$ cat src/rtl/load_extend_unit_if.sv
// -----------------------------------------------------------------------------
// load_extend_unit_if
//   Avalon-style read bus between the load/extend unit (master) and the data
//   memory (slave).
//
//   mem_address      master -> slave  word-aligned byte address
//   mem_read         master -> slave  read request
//   mem_byteenable   master -> slave  all ones while mem_read=1, else zero
//   mem_waitrequest  slave -> master  stall; read completes when low with mem_read
//   mem_readdata     slave -> master  read data, valid in the completing cycle
// -----------------------------------------------------------------------------
interface load_extend_unit_if #(
  parameter int DATA_WIDTH = 32
);
  localparam int BYTES = DATA_WIDTH / 8;

  logic [31:0]           mem_address;
  logic                  mem_read;
  logic [BYTES-1:0]      mem_byteenable;
  logic                  mem_waitrequest;
  logic [DATA_WIDTH-1:0] mem_readdata;

  modport master (
    output mem_address,
    output mem_read,
    output mem_byteenable,
    input  mem_waitrequest,
    input  mem_readdata
  );

  modport slave (
    input  mem_address,
    input  mem_read,
    input  mem_byteenable,
    output mem_waitrequest,
    output mem_readdata
  );
endinterface

$ cat src/rtl/load_extend_unit.sv
// -----------------------------------------------------------------------------
// load_extend_unit
//   Sequential load-data path. On an accepted start it issues one word read,
//   then extracts/aligns/extends the addressed byte or half (LB/LBU/LH/LHU),
//   passes the whole word (LW), or merges a partial word into the old rt value
//   (LWL/LWR). Misaligned or invalid requests finish without a bus access and
//   flag addr_error. Also produces the sign/zero-extended I-type immediate.
//
//   clk, reset      clock, synchronous active-high reset
//   start           accept a request (ignored while busy)
//   funct           000 LB,001 LH,010 LWL,011 LW,100 LBU,101 LHU,110 LWR,111 invalid
//   addr            byte address of the load
//   rt_old          old rt value, merge source for LWL/LWR (sampled with start)
//   immediate       instruction immediate
//   imm_zero_ext    1: zero-extend immediate, 0: sign-extend
//   extended_imm    extended immediate (combinational)
//   bus             read bus (master side)
//   busy            high in every state except IDLE
//   done            one-cycle pulse, result/addr_error valid
//   result          loaded value, held until the next successful load
//   addr_error      with done: misaligned address or invalid funct
// -----------------------------------------------------------------------------
module load_extend_unit #(
  parameter int DATA_WIDTH = 32,
  parameter int IMM_WIDTH  = 16
) (
  input  logic                  clk,
  input  logic                  reset,
  input  logic                  start,
  input  logic [2:0]            funct,
  input  logic [31:0]           addr,
  input  logic [DATA_WIDTH-1:0] rt_old,
  input  logic [IMM_WIDTH-1:0]  immediate,
  input  logic                  imm_zero_ext,
  output logic [DATA_WIDTH-1:0] extended_imm,
  load_extend_unit_if.master    bus,
  output logic                  busy,
  output logic                  done,
  output logic [DATA_WIDTH-1:0] result,
  output logic                  addr_error
);
  localparam int BYTES  = DATA_WIDTH / 8;
  localparam int LANE_W = $clog2(BYTES);

  localparam logic [2:0] F_LB  = 3'b000;
  localparam logic [2:0] F_LH  = 3'b001;
  localparam logic [2:0] F_LWL = 3'b010;
  localparam logic [2:0] F_LW  = 3'b011;
  localparam logic [2:0] F_LBU = 3'b100;
  localparam logic [2:0] F_LHU = 3'b101;
  localparam logic [2:0] F_LWR = 3'b110;
  localparam logic [2:0] F_INV = 3'b111;

  localparam logic [DATA_WIDTH-1:0] ONES = {DATA_WIDTH{1'b1}};

  typedef enum logic [1:0] {
    S_IDLE,
    S_READ,
    S_DONE,
    S_ERR
  } state_t;

  state_t                state_q, state_d;
  logic [2:0]            funct_q;
  logic [31:0]           addr_q;
  logic [DATA_WIDTH-1:0] rt_q;
  logic [DATA_WIDTH-1:0] result_q;

  logic                  accept;
  logic                  complete;
  logic                  req_error;
  logic [DATA_WIDTH-1:0] load_value;

  // Immediate extension is purely combinational.
  assign extended_imm = {{(DATA_WIDTH-IMM_WIDTH){~imm_zero_ext & immediate[IMM_WIDTH-1]}},
                         immediate};

  // Request check on the live inputs, so an error is known in the accept cycle.
  always_comb begin
    req_error = 1'b0;
    case (funct)
      F_INV:        req_error = 1'b1;
      F_LH, F_LHU:  req_error = addr[0];
      F_LW:         req_error = (addr[LANE_W-1:0] != '0);
      default:      req_error = 1'b0;
    endcase
  end

  // Split the read word into little-endian byte lanes.
  logic [7:0] rd_bytes [BYTES];
  genvar gi;
  for (gi = 0; gi < BYTES; gi++) begin : g_lanes
    assign rd_bytes[gi] = bus.mem_readdata[8*gi +: 8];
  end

  logic [LANE_W-1:0] lane;
  logic [7:0]        sel_byte;
  logic [15:0]       sel_half;
  logic [LANE_W+2:0] sh_right;
  logic [LANE_W+2:0] sh_left;

  assign lane     = addr_q[LANE_W-1:0];
  assign sel_byte = rd_bytes[lane];
  // Halves are always even-aligned when they reach the bus, so forcing the
  // lane LSB keeps both indices in range without changing the result.
  assign sel_half = {rd_bytes[lane | LANE_W'(1)], rd_bytes[lane & ~LANE_W'(1)]};
  // 8*k and 8*(BYTES-1-k); ~k equals BYTES-1-k because BYTES is a power of two.
  assign sh_right = {lane, 3'b000};
  assign sh_left  = {~lane, 3'b000};

  always_comb begin
    load_value = bus.mem_readdata;
    case (funct_q)
      F_LB:    load_value = {{(DATA_WIDTH-8){sel_byte[7]}}, sel_byte};
      F_LBU:   load_value = {{(DATA_WIDTH-8){1'b0}}, sel_byte};
      F_LH:    load_value = {{(DATA_WIDTH-16){sel_half[15]}}, sel_half};
      F_LHU:   load_value = {{(DATA_WIDTH-16){1'b0}}, sel_half};
      F_LWL:   load_value = (bus.mem_readdata << sh_left) | (rt_q & ~(ONES << sh_left));
      F_LWR:   load_value = (bus.mem_readdata >> sh_right) | (rt_q & ~(ONES >> sh_right));
      default: load_value = bus.mem_readdata;
    endcase
  end

  // Next-state and outputs.
  always_comb begin
    state_d             = state_q;
    accept              = 1'b0;
    complete            = 1'b0;
    busy                = 1'b1;
    done                = 1'b0;
    addr_error          = 1'b0;
    bus.mem_read        = 1'b0;
    bus.mem_byteenable  = '0;
    case (state_q)
      S_IDLE: begin
        busy = 1'b0;
        if (start) begin
          accept  = 1'b1;
          state_d = req_error ? S_ERR : S_READ;
        end
      end
      S_READ: begin
        bus.mem_read       = 1'b1;
        bus.mem_byteenable = '1;
        if (!bus.mem_waitrequest) begin
          complete = 1'b1;
          state_d  = S_DONE;
        end
      end
      S_DONE: begin
        done    = 1'b1;
        state_d = S_IDLE;
      end
      S_ERR: begin
        done       = 1'b1;
        addr_error = 1'b1;
        state_d    = S_IDLE;
      end
      default: state_d = S_IDLE;
    endcase
  end

  assign bus.mem_address = {addr_q[31:LANE_W], {LANE_W{1'b0}}};
  assign result          = result_q;

  always_ff @(posedge clk) begin
    if (reset) begin
      state_q  <= S_IDLE;
      funct_q  <= '0;
      addr_q   <= '0;
      rt_q     <= '0;
      result_q <= '0;
    end else begin
      state_q <= state_d;
      if (accept) begin
        funct_q <= funct;
        addr_q  <= addr;
        rt_q    <= rt_old;
      end
      if (complete) begin
        result_q <= load_value;
      end
    end
  end
endmodule

$ cat src/flat_wrapper.sv
// flat-port wrapper written by rule: the top's interface ports become plain ports
module load_extend_unit_flat 
#(
  parameter int DATA_WIDTH = 32,
  parameter int IMM_WIDTH  = 16
)
  (clk, reset, start, funct, addr, rt_old, immediate, imm_zero_ext, extended_imm, busy, done, result, addr_error, bus_mem_address, bus_mem_read, bus_mem_byteenable, bus_mem_waitrequest, bus_mem_readdata);
  load_extend_unit_if #(.DATA_WIDTH(DATA_WIDTH)) bus_i ();
  input  logic clk;
  input  logic reset;
  input  logic start;
  input  logic [2:0] funct;
  input  logic [31:0] addr;
  input  logic [DATA_WIDTH-1:0] rt_old;
  input  logic [IMM_WIDTH-1:0] immediate;
  input  logic imm_zero_ext;
  output logic [DATA_WIDTH-1:0] extended_imm;
  output logic busy;
  output logic done;
  output logic [DATA_WIDTH-1:0] result;
  output logic addr_error;
  output wire logic [$bits(bus_i.mem_address)-1:0] bus_mem_address;
  output wire logic [$bits(bus_i.mem_read)-1:0] bus_mem_read;
  output wire logic [$bits(bus_i.mem_byteenable)-1:0] bus_mem_byteenable;
  input wire logic [$bits(bus_i.mem_waitrequest)-1:0] bus_mem_waitrequest;
  input wire logic [$bits(bus_i.mem_readdata)-1:0] bus_mem_readdata;
  assign bus_mem_address = bus_i.mem_address;
  assign bus_mem_read = bus_i.mem_read;
  assign bus_mem_byteenable = bus_i.mem_byteenable;
  assign bus_i.mem_waitrequest = bus_mem_waitrequest;
  assign bus_i.mem_readdata = bus_mem_readdata;
  load_extend_unit #(.DATA_WIDTH(DATA_WIDTH), .IMM_WIDTH(IMM_WIDTH)) u_core (.clk(clk), .reset(reset), .start(start), .funct(funct), .addr(addr), .rt_old(rt_old), .immediate(immediate), .imm_zero_ext(imm_zero_ext), .extended_imm(extended_imm), .bus(bus_i), .busy(busy), .done(done), .result(result), .addr_error(addr_error));
endmodule
$ cat config.mk
export PLATFORM = asap7
export DESIGN_NAME = load_extend_unit_flat
export DESIGN_NICKNAME = d
export VERILOG_FILES = /design/src/rtl/load_extend_unit_if.sv /design/src/rtl/load_extend_unit.sv /design/src/flat_wrapper.sv
export SDC_FILE = /design/constraint.sdc
export NUM_CORES = 1
export LEC_CHECK = 0
export BUFFER_PORTS_ARGS = -buffer_cell BUFx2_ASAP7_75t_R
export CAP_MARGIN = 0
export CORE_UTILIZATION = 39
export CORNER = BC
export DETAILED_ROUTE_END_ITERATION = 6
export PLACE_DENSITY = 0.74
export SYNTH_ARGS = -nofsm -noshare
export SYNTH_HDL_FRONTEND = slang
export SYNTH_SLANG_ARGS = --single-unit
export TNS_END_PERCENT = 10
$ cat constraint.sdc
# times in ps, capacitances in fF
create_clock -name clk -period 190 [get_ports clk]
set_input_delay 28.5 -clock clk [delete_from_list [all_inputs] [get_ports clk]]
set_output_delay 28.5 -clock clk [all_outputs]
set_load 5 [all_outputs]
==> qor.yml, run 1 <==
arrival_ps: 229
die_w_um: 17.7
async_reset_ff_frac: 0
path_buf_inv: 2
core_um2: 241
die_h_um: 17.7
slowest_delay_ps: 52
synth_top_flop_cell: "DFFHQNx1"
port_buffers: 191
finClkSkew_ps: 3.49
synth_common_cells: "NAND2x1 (133), OA211x2 (114), BUFx2 (103), DFFHQNx1 (101), INVx1 (83)"
synth_cells: 811
grt_overflow: 0
setup_viol: 3
htree_levels: 3
maxCapViolations: 0
drv_slew: 0
nets: 1137
yosys_warnings: 1
core.rowCount: 57
ir_drop_uv: 5020
worstMarginPinSlew_ps: 85.5
violations: "setup timing"
cts_sinks: 101
grt_use_total: 0.0963
worst_slack_ps: -1.05
remaining_drc_errors: 0
initial_utilization: 0.401
synth_top_area_cell: "DFFHQNx1"
start_kind: "flip-flop"
hold_class: "in -> reg"
hold_viol: 0
post-route-period-util: 1.01
dp.cells: 1050
clock_latency_ps: 51
viasPerCell: 7.18
antennaDiodeCount: 0
yosysMostFrequentCell: "NAND2x1"
n_fill_cell: 1252
status: "finished, violations left"
cts_made_buffers: 9
yosys_register_bits: 101
ctsRootBufferMaster: "BUFx4"
critPathCaptureType: "flip-flop"
clkTransAtPathRegs_ps: 24
post_dp_cell_area_um2: 110
initialDrtViolationCount: 248
cp.required_ps: 228
crit_type: "reg -> reg"
die_area_um2: 315
grt_pass1_wl_mm: 3.92
place_congestion: 0.600
multiInputGateArea_um2: 52.4
seq_area_um2: 29.5
leakage_nw: 74.9
grt_pass1_vias: 7657
critical_path.cell_chain: "INVx2, BUFx6f, OA211x2, AO21x1, OA222x2, AOI221x1"
drive_gt1_frac: 0.535
ant_nets: 0
cp_slowest_cell: "DFFHQNx2"
final_cells: 1136
synth.area.top_cells: "DFFHQNx1 (30%), OA211x2 (14%), NAND2x1 (12%)"
final_area_um2: 117
crit_fanout: 13
io_pins: 224
rsz0062_at_grt: "true"
area_growth_pct: 21.3
synth_area_um2: 96.6
grt_max_degree: 43
yosysSeqAreaShare: 0.305
num_vias: 8153
wire_per_inst_um: 2.27
ctsLongestPathBuffers: 2
p_per_area_nw_per_um2: 19500
min_period_ps: 191
firstDrtPassIters: 4
crit_family: "compound AO/OA/AOI/OAI gates"
ys_types: 36
cts_tree: "done"
slew_headroom: 0.733
hpwl_mm: 1.92
routed_wl_mm: 2.58
yosysTopAreaCellShare: 0.305
avgSynthCellArea_um2: 0.119
maxClockFrequency_mhz: 5230
[worst reg2reg max path: stages (launching register included)]
cell      delay (ps)
DFFHQNx2          52
INVx2             17
BUFx6f            20
OA211x2           37
AO21x1            19
OA222x2           22
AOI221x1          11
[per-stage QoR]
step / total power, W / setup TNS, ps / hold slack, ps / utilization / setup slack (ps)
2_1_floorplan: 0.00166 / -0.423 / 33.3 / - / -0.211
3_3_place_gp: 0.00180 / -0.905 / 43.6 / 0.455 / -0.323
3_5_place_dp: 0.00181 / -11.0 / 43.7 / 0.455 / -1.66
4_1_cts: 0.00228 / -2.20 / 1.47 / 0.484 / -1.21
5_1_grt: 0.00236 / -39.1 / 0.983 / 0.486 / -4.03
6_report: 0.00229 / -1.63 / 3.19 / 0.486 / -1.05
[power breakdown]
group	total (W)	switching, W	internal, W
logic	0.000868	0.000448	0.000420
registers	0.000956	0.0000643	0.000892
clock network	0.000464	0.000302	0.000162
[final timing paths]
path / from / end / slack [ps] / depth (start not counted)
min reg2reg: u_core.result[29] / u_core.result[29] / 45 / 1
max reg2reg: u_core.addr_q[0] / u_core.result[26] / -1 / 6
min: reset / u_core.state_q[0] / 3 / 3
max: u_core.addr_q[0] / u_core.result[26] / -1 / 6
[per-layer routing]
metal | track usage | routed length [um]
M7 | 0 | 0
M4 | 0.0358 | 341
M6 | 0.000979 | 0
M3 | 0.187 | 1200
M2 | 0.217 | 931
M5 | 0.0310 | 109
[sequential cells by signal, summed over array words and instances (netlist names)]
register,count
u_core.rt_q,32
u_core.result,32
u_core.state_q,2
u_core.addr_q,32
u_core.funct_q,3
[what timing repair did]
item	CTS	global route
resized for setup	1	9
pin swaps	0	6
setup buffers	1	0
hold buffers	67	0
cloned	0	2
setup endpoints to repair	11	32
endpoints found under the hold margin	67	0
[layout make-up]
cell class                 count  area share
inverter                      87      0.0334
timing repair buffer         325       0.223
clock inverter                 5     0.00610
multi-input combinational    491       0.447
tap                          114      0.0284
clock buffer                  11     0.00983
sequential                   101       0.252
tie                            2    0.000747
[placed cells by master (no fill, tap or decap), drive strengths merged]
| cell type | count |
|---|---|
| NOR2 | 24 |
| OA21 | 33 |
| OA222 | 7 |
| AND4 | 3 |
| AO221 | 15 |
| AND3 | 16 |
| AOI21 | 13 |
| CKINVDC | 1 |
| INV | 91 |
| OR3 | 26 |
| TIELO | 2 |
| AO32 | 9 |
| DFFHQN | 101 |
| AO22 | 1 |
| AND2 | 23 |
| BUF | 336 |
| AOI211 | 17 |
| AO21 | 29 |
| OAI21 | 7 |
| OR2 | 11 |
| NAND2 | 134 |
| OA31 | 1 |
| AOI221 | 7 |
| OA211 | 114 |
| OR5 | 1 |
[cells by family (layout without fill, tap and decap cells)]
logic type	after synthesis	in the layout	synth area share
AOI/OAI and AO/OA	253	253	0.319
DFF	101	101	0.305
other	1	2	0.000453
and+or+nand+nor	237	238	0.220
buffers and inverters	219	428	0.156
No activity file was read; power rests on OpenSTA's default activity.
==> run 2, diff against run 1 <==
--- a/config.mk
+++ b/config.mk
@@ -10,6 +10,7 @@
 export CORE_UTILIZATION = 39
 export CORNER = BC
 export DETAILED_ROUTE_END_ITERATION = 6
+export HOLD_SLACK_MARGIN = 12.0
 export PLACE_DENSITY = 0.74
 export SYNTH_ARGS = -nofsm -noshare
 export SYNTH_HDL_FRONTEND = slang
==> run 2 against run 1 <==
Combinational power is 4.3% higher; critical path type unchanged; worst hold slack better by 12 ps; the run still ends with setup timing unresolved; clock power hardly changed; non-clock buffer count is 76 higher; global-route usage is 0.36 points higher.
==> qor.yml, run 2 (synthesized netlist as in run 1, its figures left out) <==
layout_common_cells: "BUFx2 (331), NAND2x1 (132), OA211x2 (114)"  # was BUFx2 (256), NAND2x1 (132), OA211x2 (114)
setup_viol: 1  # was 3
area_growth_pct: 27.1  # was 21.3%
final_cells: 1212  # was 1136
hold_class: "in -> reg"  # unchanged
worst_slack_ps: -0.448  # was -1.05 ps
core_um2: 241  # unchanged
violations: "setup timing"  # unchanged
busiest_layer: "M2"  # unchanged
multiInputGateArea_um2: 52.4  # unchanged
maxClockFrequency_mhz: 5250  # was 5230 MHz
antennaDiodeCount: 0  # unchanged
min_period_ps: 190  # was 191 ps
rsz0062_at_grt: "true"  # unchanged
nets: 1213  # was 1137
port_buffers: 191  # unchanged
dr_wl_m4_um: 353  # was 341 um
r2r_slack_ps: -0.4  # was -1 ps
grt_use_total: 0.0999  # was 0.0963
initial_utilization: 0.401  # unchanged
critPathCaptureType: "flip-flop"  # unchanged
ant_nets: 0  # unchanged
cts_sinks: 101  # unchanged
grt_overflow: 0  # unchanged
start_kind: "flip-flop"  # unchanged
cts_made_buffers: 9  # unchanged
post_dp_cell_area_um2: 110  # unchanged
dp.cells: 1050  # unchanged
clock_latency_ps: 51  # about the same
die_h_um: 17.7  # unchanged
initialDrtViolationCount: 250  # was 248
die_w_um: 17.7  # unchanged
seq_area_um2: 29.5  # unchanged
combPwrFrac: 0.389  # was 0.379
worstMarginPinSlew_ps: 81.7  # was 85.5 ps
drv_slew: 0  # unchanged
finClkSkew_ps: 3.25  # was 3.49 ps
wire_per_inst_um: 2.20  # was 2.27 um
die_area_um2: 315  # unchanged
wl_m2_um: 935  # was 931 um
grt_pass1_wl_mm: 4.07  # was 3.92 mm
netSwitchingPower_w: 0.000827  # was 0.000815 W
n_fill_cell: 1254  # was 1252
switching_share: 0.355  # was 0.356
core.rowCount: 57  # unchanged
post-place-ws_ps: -1.66  # unchanged
place_congestion: 0.600  # unchanged
pwr-share-seq: 0.411  # was 0.418
cts_tree: "done"  # unchanged
dr_wl_m3_mm: 1.27  # was 1.20 mm
grt_max_degree: 43  # unchanged
layout_commonest_cell: "BUFx2"  # unchanged
power_frac_clock: 0.200  # was 0.203
ctsLongestPathBuffers: 2  # unchanged
p_per_area_nw_per_um2: 19000  # was 19500 nW/um2
crit_type: "reg -> reg"  # unchanged
ctsRootBufferMaster: "BUFx4"  # unchanged
final_util: 0.509  # was 0.486
num_vias: 8506  # was 8153
grt_use_m4: 0.0352  # was 0.0358
hold_viol: 0  # unchanged
final_area_um2: 123  # was 117 um2
remaining_drc_errors: 0  # unchanged
maxCapViolations: 0  # unchanged
routed_wl_mm: 2.66  # was 2.58 mm
hpwl_mm: 1.92  # unchanged
htree_levels: 3  # unchanged
cp.required_ps: 229  # was 228 ps
io_pins: 224  # unchanged
grt_use_m3: 0.199  # was 0.187
p_int_w: 0.00150  # was 0.00147 W
clkTransAtPathRegs_ps: 23  # was 24 ps
slew_headroom: 0.745  # was 0.733
gr-usage-m2: 0.222  # was 0.217
firstDrtPassIters: 4  # unchanged
power_w: 0.00233  # was 0.00229 W
arrival_ps: 229  # about the same
drive_gt1_frac: 0.567  # was 0.535
post-route-period-util: 1.00  # was 1.01
status: "finished, violations left"  # unchanged
leakage_nw: 78.3  # was 74.9 nW
grt_pass1_vias: 8041  # was 7657
crit_fanout: 14  # was 13
ir_drop_uv: 5030  # was 5020 uV
viasPerCell: 7.02  # was 7.18
[run 2: changes by cell type in the layout (fill, tap and decap cells not counted)]
cell,delta
BUFx2,+75
BUFx3,+1
[run 2: per-stage QoR]
| step | hold slack [ps] | TNS [ps] |
|---|---|---|
| finish | 15.3 | -0.448 |
| global route | 12.5 | -36.5 |
| CTS | 12.2 | -2.20 |
| detailed placement | 43.7 | -11.0 |
| global placement | 43.6 | -0.905 |
| floorplan | 33.3 | -0.423 |
[run 2: power by group through the flow]
stage                     registers (W)  logic (W)  clock network, W
after floorplan                0.000976   0.000687                 0
after global placement         0.000987   0.000818                 0
after detailed placement       0.000986   0.000822                 0
after CTS                      0.000956   0.000889          0.000469
after global routing           0.000961   0.000938          0.000495
final                          0.000956   0.000905          0.000464
[run 2: critical path, stage by stage (launching register included)]
cell      delay [ps]
DFFHQNx2          49
BUFx6f            18
BUFx6f            17
NAND2x1            9
OA211x2           29
AO21x1            18
OA222x2           22
AOI221x1          11
[run 2: layout make-up]
| class | instances | share of cell area |
|---|---|---|
| timing repair buffer | 401 | 0.258 |
| inverter | 87 | 0.0318 |
| sequential | 101 | 0.240 |
| tie | 2 | 0.000713 |
| clock inverter | 5 | 0.00582 |
| tap | 114 | 0.0271 |
| multi-input combinational | 491 | 0.427 |
| clock buffer | 11 | 0.00939 |
[run 2: routing by layer]
| layer | vias up | share of wire |
|---|---|---|
| M7 | - | 0 |
| M5 | 8 | 0.038 |
| M2 | 4368 | 0.35 |
| M4 | 133 | 0.13 |
| M3 | 698 | 0.48 |
| M1 | 3299 | - |
| M6 | 0 | 0 |
[run 2: what timing repair did]
action | CTS | global route
gates cloned | 0 | 2
endpoints found under the setup margin | 11 | 32
endpoints found under the hold margin | 80 | 1
setup buffers | 1 | 0
pin swaps | 0 | 6
hold buffers | 142 | 1
resized for setup | 1 | 10
[run 2: path summary, 6_finish.rpt]
check	from	end	cells past startpoint
setup reg to reg	u_core.addr_q[1]	u_core.result[29]	7
hold reg to reg	u_core.result[29]	u_core.result[29]	1
setup / recovery	u_core.addr_q[1]	u_core.result[29]	7
hold / removal	bus_mem_readdata[18]	u_core.result[18]	3
==> run 3, diff against run 2 <==
--- a/config.mk
+++ b/config.mk
@@ -7,9 +7,11 @@
 export LEC_CHECK = 0
 export BUFFER_PORTS_ARGS = -buffer_cell BUFx2_ASAP7_75t_R
 export CAP_MARGIN = 0
+export CORE_MARGIN = 2.5
 export CORE_UTILIZATION = 39
 export CORNER = BC
 export DETAILED_ROUTE_END_ITERATION = 6
+export GPL_TIMING_DRIVEN = 0
 export HOLD_SLACK_MARGIN = 12.0
 export PLACE_DENSITY = 0.74
 export SYNTH_ARGS = -nofsm -noshare
==> run 3 against run 2 <==
The flow still finishes with violations (setup timing); global-route usage fell by 1.2 points; non-clock buffer count rose by 95; critical endpoint is now u_core.result[28]; wire length rose by 24%; worst hold slack got worse by 2.4 ps; sequential power barely moved; largest power group is now combinational logic; sequential share of layout area fell by 1.5 points.
==> qor.yml, run 3 (synthesized netlist as in run 1, its figures left out) <==
wl_m2_mm: 1.11  # was 935 um
die_h_um: 20.7  # was 17.7 um
ctsRootBufferMaster: "BUFx4"  # unchanged
port_buffers: 206  # was 191
clock_latency_ps: 55  # was 51 ps
layout_common_cells: "BUFx2 (437), NAND2x1 (132), OA211x2 (114)"  # was BUFx2 (331), NAND2x1 (132), OA211x2 (114)
die_area_um2: 430  # was 315 um2
cts_made_buffers: 9  # unchanged
grt_pass1_wl_mm: 4.73  # was 4.07 mm
viasPerCell: 7.06  # was 7.02
drv_slew: 0  # unchanged
leakage_nw: 84.1  # was 78.3 nW
min_path_cells: 4  # was 3
worstMarginPinSlew_ps: 54.6  # was 81.7 ps
nets: 1307  # was 1213
violations: "setup timing"  # unchanged
post-place-ws_ps: -16.2  # was -1.66 ps
grt_max_degree: 21  # was 43
cts_sinks: 101  # unchanged
cts_tree: "done"  # unchanged
n_fill_cell: 1274  # was 1254
final_util: 0.543  # was 0.509
maxClockFrequency_mhz: 5210  # was 5250 MHz
critPathCaptureType: "flip-flop"  # unchanged
num_vias: 9220  # was 8506
remaining_drc_errors: 0  # unchanged
worst_slack_ps: -1.92  # was -0.448 ps
min_period_ps: 192  # was 190 ps
post-route-period-util: 1.01  # was 1.00
start_kind: "flip-flop"  # unchanged
ctsLongestPathBuffers: 2  # unchanged
cpMostUsedCell: "BUFx12f"  # was BUFx6f
area_growth_pct: 35.6  # was 27.1%
finClkSkew_ps: 5.89  # was 3.25 ps
slew_headroom: 0.830  # was 0.745
grt_use_total: 0.0875  # was 0.0999
hold_class: "in -> reg"  # unchanged
rsz0062_at_grt: "true"  # unchanged
critical_path.cell_chain: "BUFx12, BUFx12f, BUFx12f, OA211x2, AO21x1, OA222x2, AOI221x1"  # was BUFx6f, BUFx6f, NAND2x1, OA211x2, AO21x1, OA222x2, AOI221x1
core_um2: 241  # unchanged
maxCapViolations: 0  # unchanged
setup_viol: 8  # was 1
initialDrtViolationCount: 234  # was 250
grt_pass1_vias: 8489  # was 8041
p_per_area_nw_per_um2: 18800  # was 19000 nW/um2
cp.required_ps: 230  # was 229 ps
io_pins: 224  # unchanged
slowest_delay_ps: 41  # was 49 ps
clkTransAtPathRegs_ps: 27  # was 23 ps
drive_gt1_frac: 0.602  # was 0.567
cp_slowest_cell: "DFFHQNx1"  # was DFFHQNx2
crit_fanout: 9  # was 14
grt_overflow: 0  # unchanged
initial_utilization: 0.401  # unchanged
crit_type: "reg -> reg"  # unchanged
fin_setup_tns_ps: -6.98  # was -0.448 ps
ant_nets: 0  # unchanged
hold_viol: 0  # unchanged
hpwl_mm: 2.52  # was 1.92 mm
status: "finished, violations left"  # unchanged
htree_levels: 3  # unchanged
core.rowCount: 57  # unchanged
die_w_um: 20.7  # was 17.7 um
wire_per_inst_um: 2.52  # was 2.20 um
antennaDiodeCount: 0  # unchanged
dr_wl_m4_um: 498  # was 353 um
ir_drop_uv: 6040  # was 5030 uV
firstDrtPassIters: 4  # unchanged
power_w: 0.00246  # was 0.00233 W
place_congestion: 0.637  # was 0.600
dr_wl_m3_mm: 1.45  # was 1.27 mm
rr_worst_depth: 7  # unchanged
arrival_ps: 232  # was 229 ps
routed_wl_mm: 3.30  # was 2.66 mm
layout_commonest_cell: "BUFx2"  # unchanged
==> run 3: where the power goes <==
| part | total (W) | switching, W | internal [W] |
|---|---|---|---|
| Sequential | 0.000955 | 0.0000623 | 0.000892 |
| Combinational | 0.00100 | 0.000503 | 0.000498 |
| Clock | 0.000505 | 0.000347 | 0.000157 |
| Total | 0.00246 | 0.000912 | 0.00155 |
==> run 3: per-stage QoR <==
| stage | instances | area, um2 | hold slack [ps] |
|---|---|---|---|
| 6_report | 1306 | 131 | 12.9 |
| 5_1_grt | 1306 | 131 | 12.5 |
| 4_1_cts | 1296 | 129 | 12.6 |
| 3_5_place_dp | 1132 | 115 | 42.2 |
| 3_3_place_gp | 1132 | 115 | 42.5 |
| 2_1_floorplan | 812 | 96.7 | 33.3 |
==> run 3: per-layer routing <==
layer	vias up	part of all wire	track usage
M7	-	0	0
M1	3486	-	-
M6	0	0	0
M3	774	0.44	0.165
M2	4772	0.34	0.178
M4	188	0.15	0.0495
M5	0	0.073	0.0381
==> run 3: worst max-delay path, delay by kind of cell (launching register included) <==
family / cells / cell delay [ps]
buf+inv: 3 / 55
flops: 1 / 41
compound gates: 4 / 77
==> run 3: cell type report <==
class                   count  area, um2  area share
multi-input cells         490       52.2       0.399
clock buffers               9      0.919     0.00701
tie cells                   2     0.0875    0.000668
inverters                  87       3.89      0.0297
clock inverters             7       1.66      0.0127
plain buffers             131       12.2      0.0930
well taps                 114       3.32      0.0254
repair buffers            365       27.2       0.208
flip-flops and latches    101       29.5       0.225
==> run 3: path summary, 6_finish.rpt <==
path                                         from                 to  slack [ps]
worst max-delay path             u_core.addr_q[1]  u_core.result[28]          -2
worst min-delay path                        start  u_core.funct_q[0]          13
worst max register to register   u_core.addr_q[1]  u_core.result[28]          -2
worst min register to register  u_core.result[26]  u_core.result[26]          43
==> run 3: repair_timing <==
action | in CTS | in global routing
hold buffers | 143 | 7
pin swaps | 0 | 13
gates resized for setup | 24 | 36
setup buffers | 5 | 3
gates cloned | 0 | 1
setup endpoints to repair | 45 | 90
endpoints found under the hold margin | 81 | 7
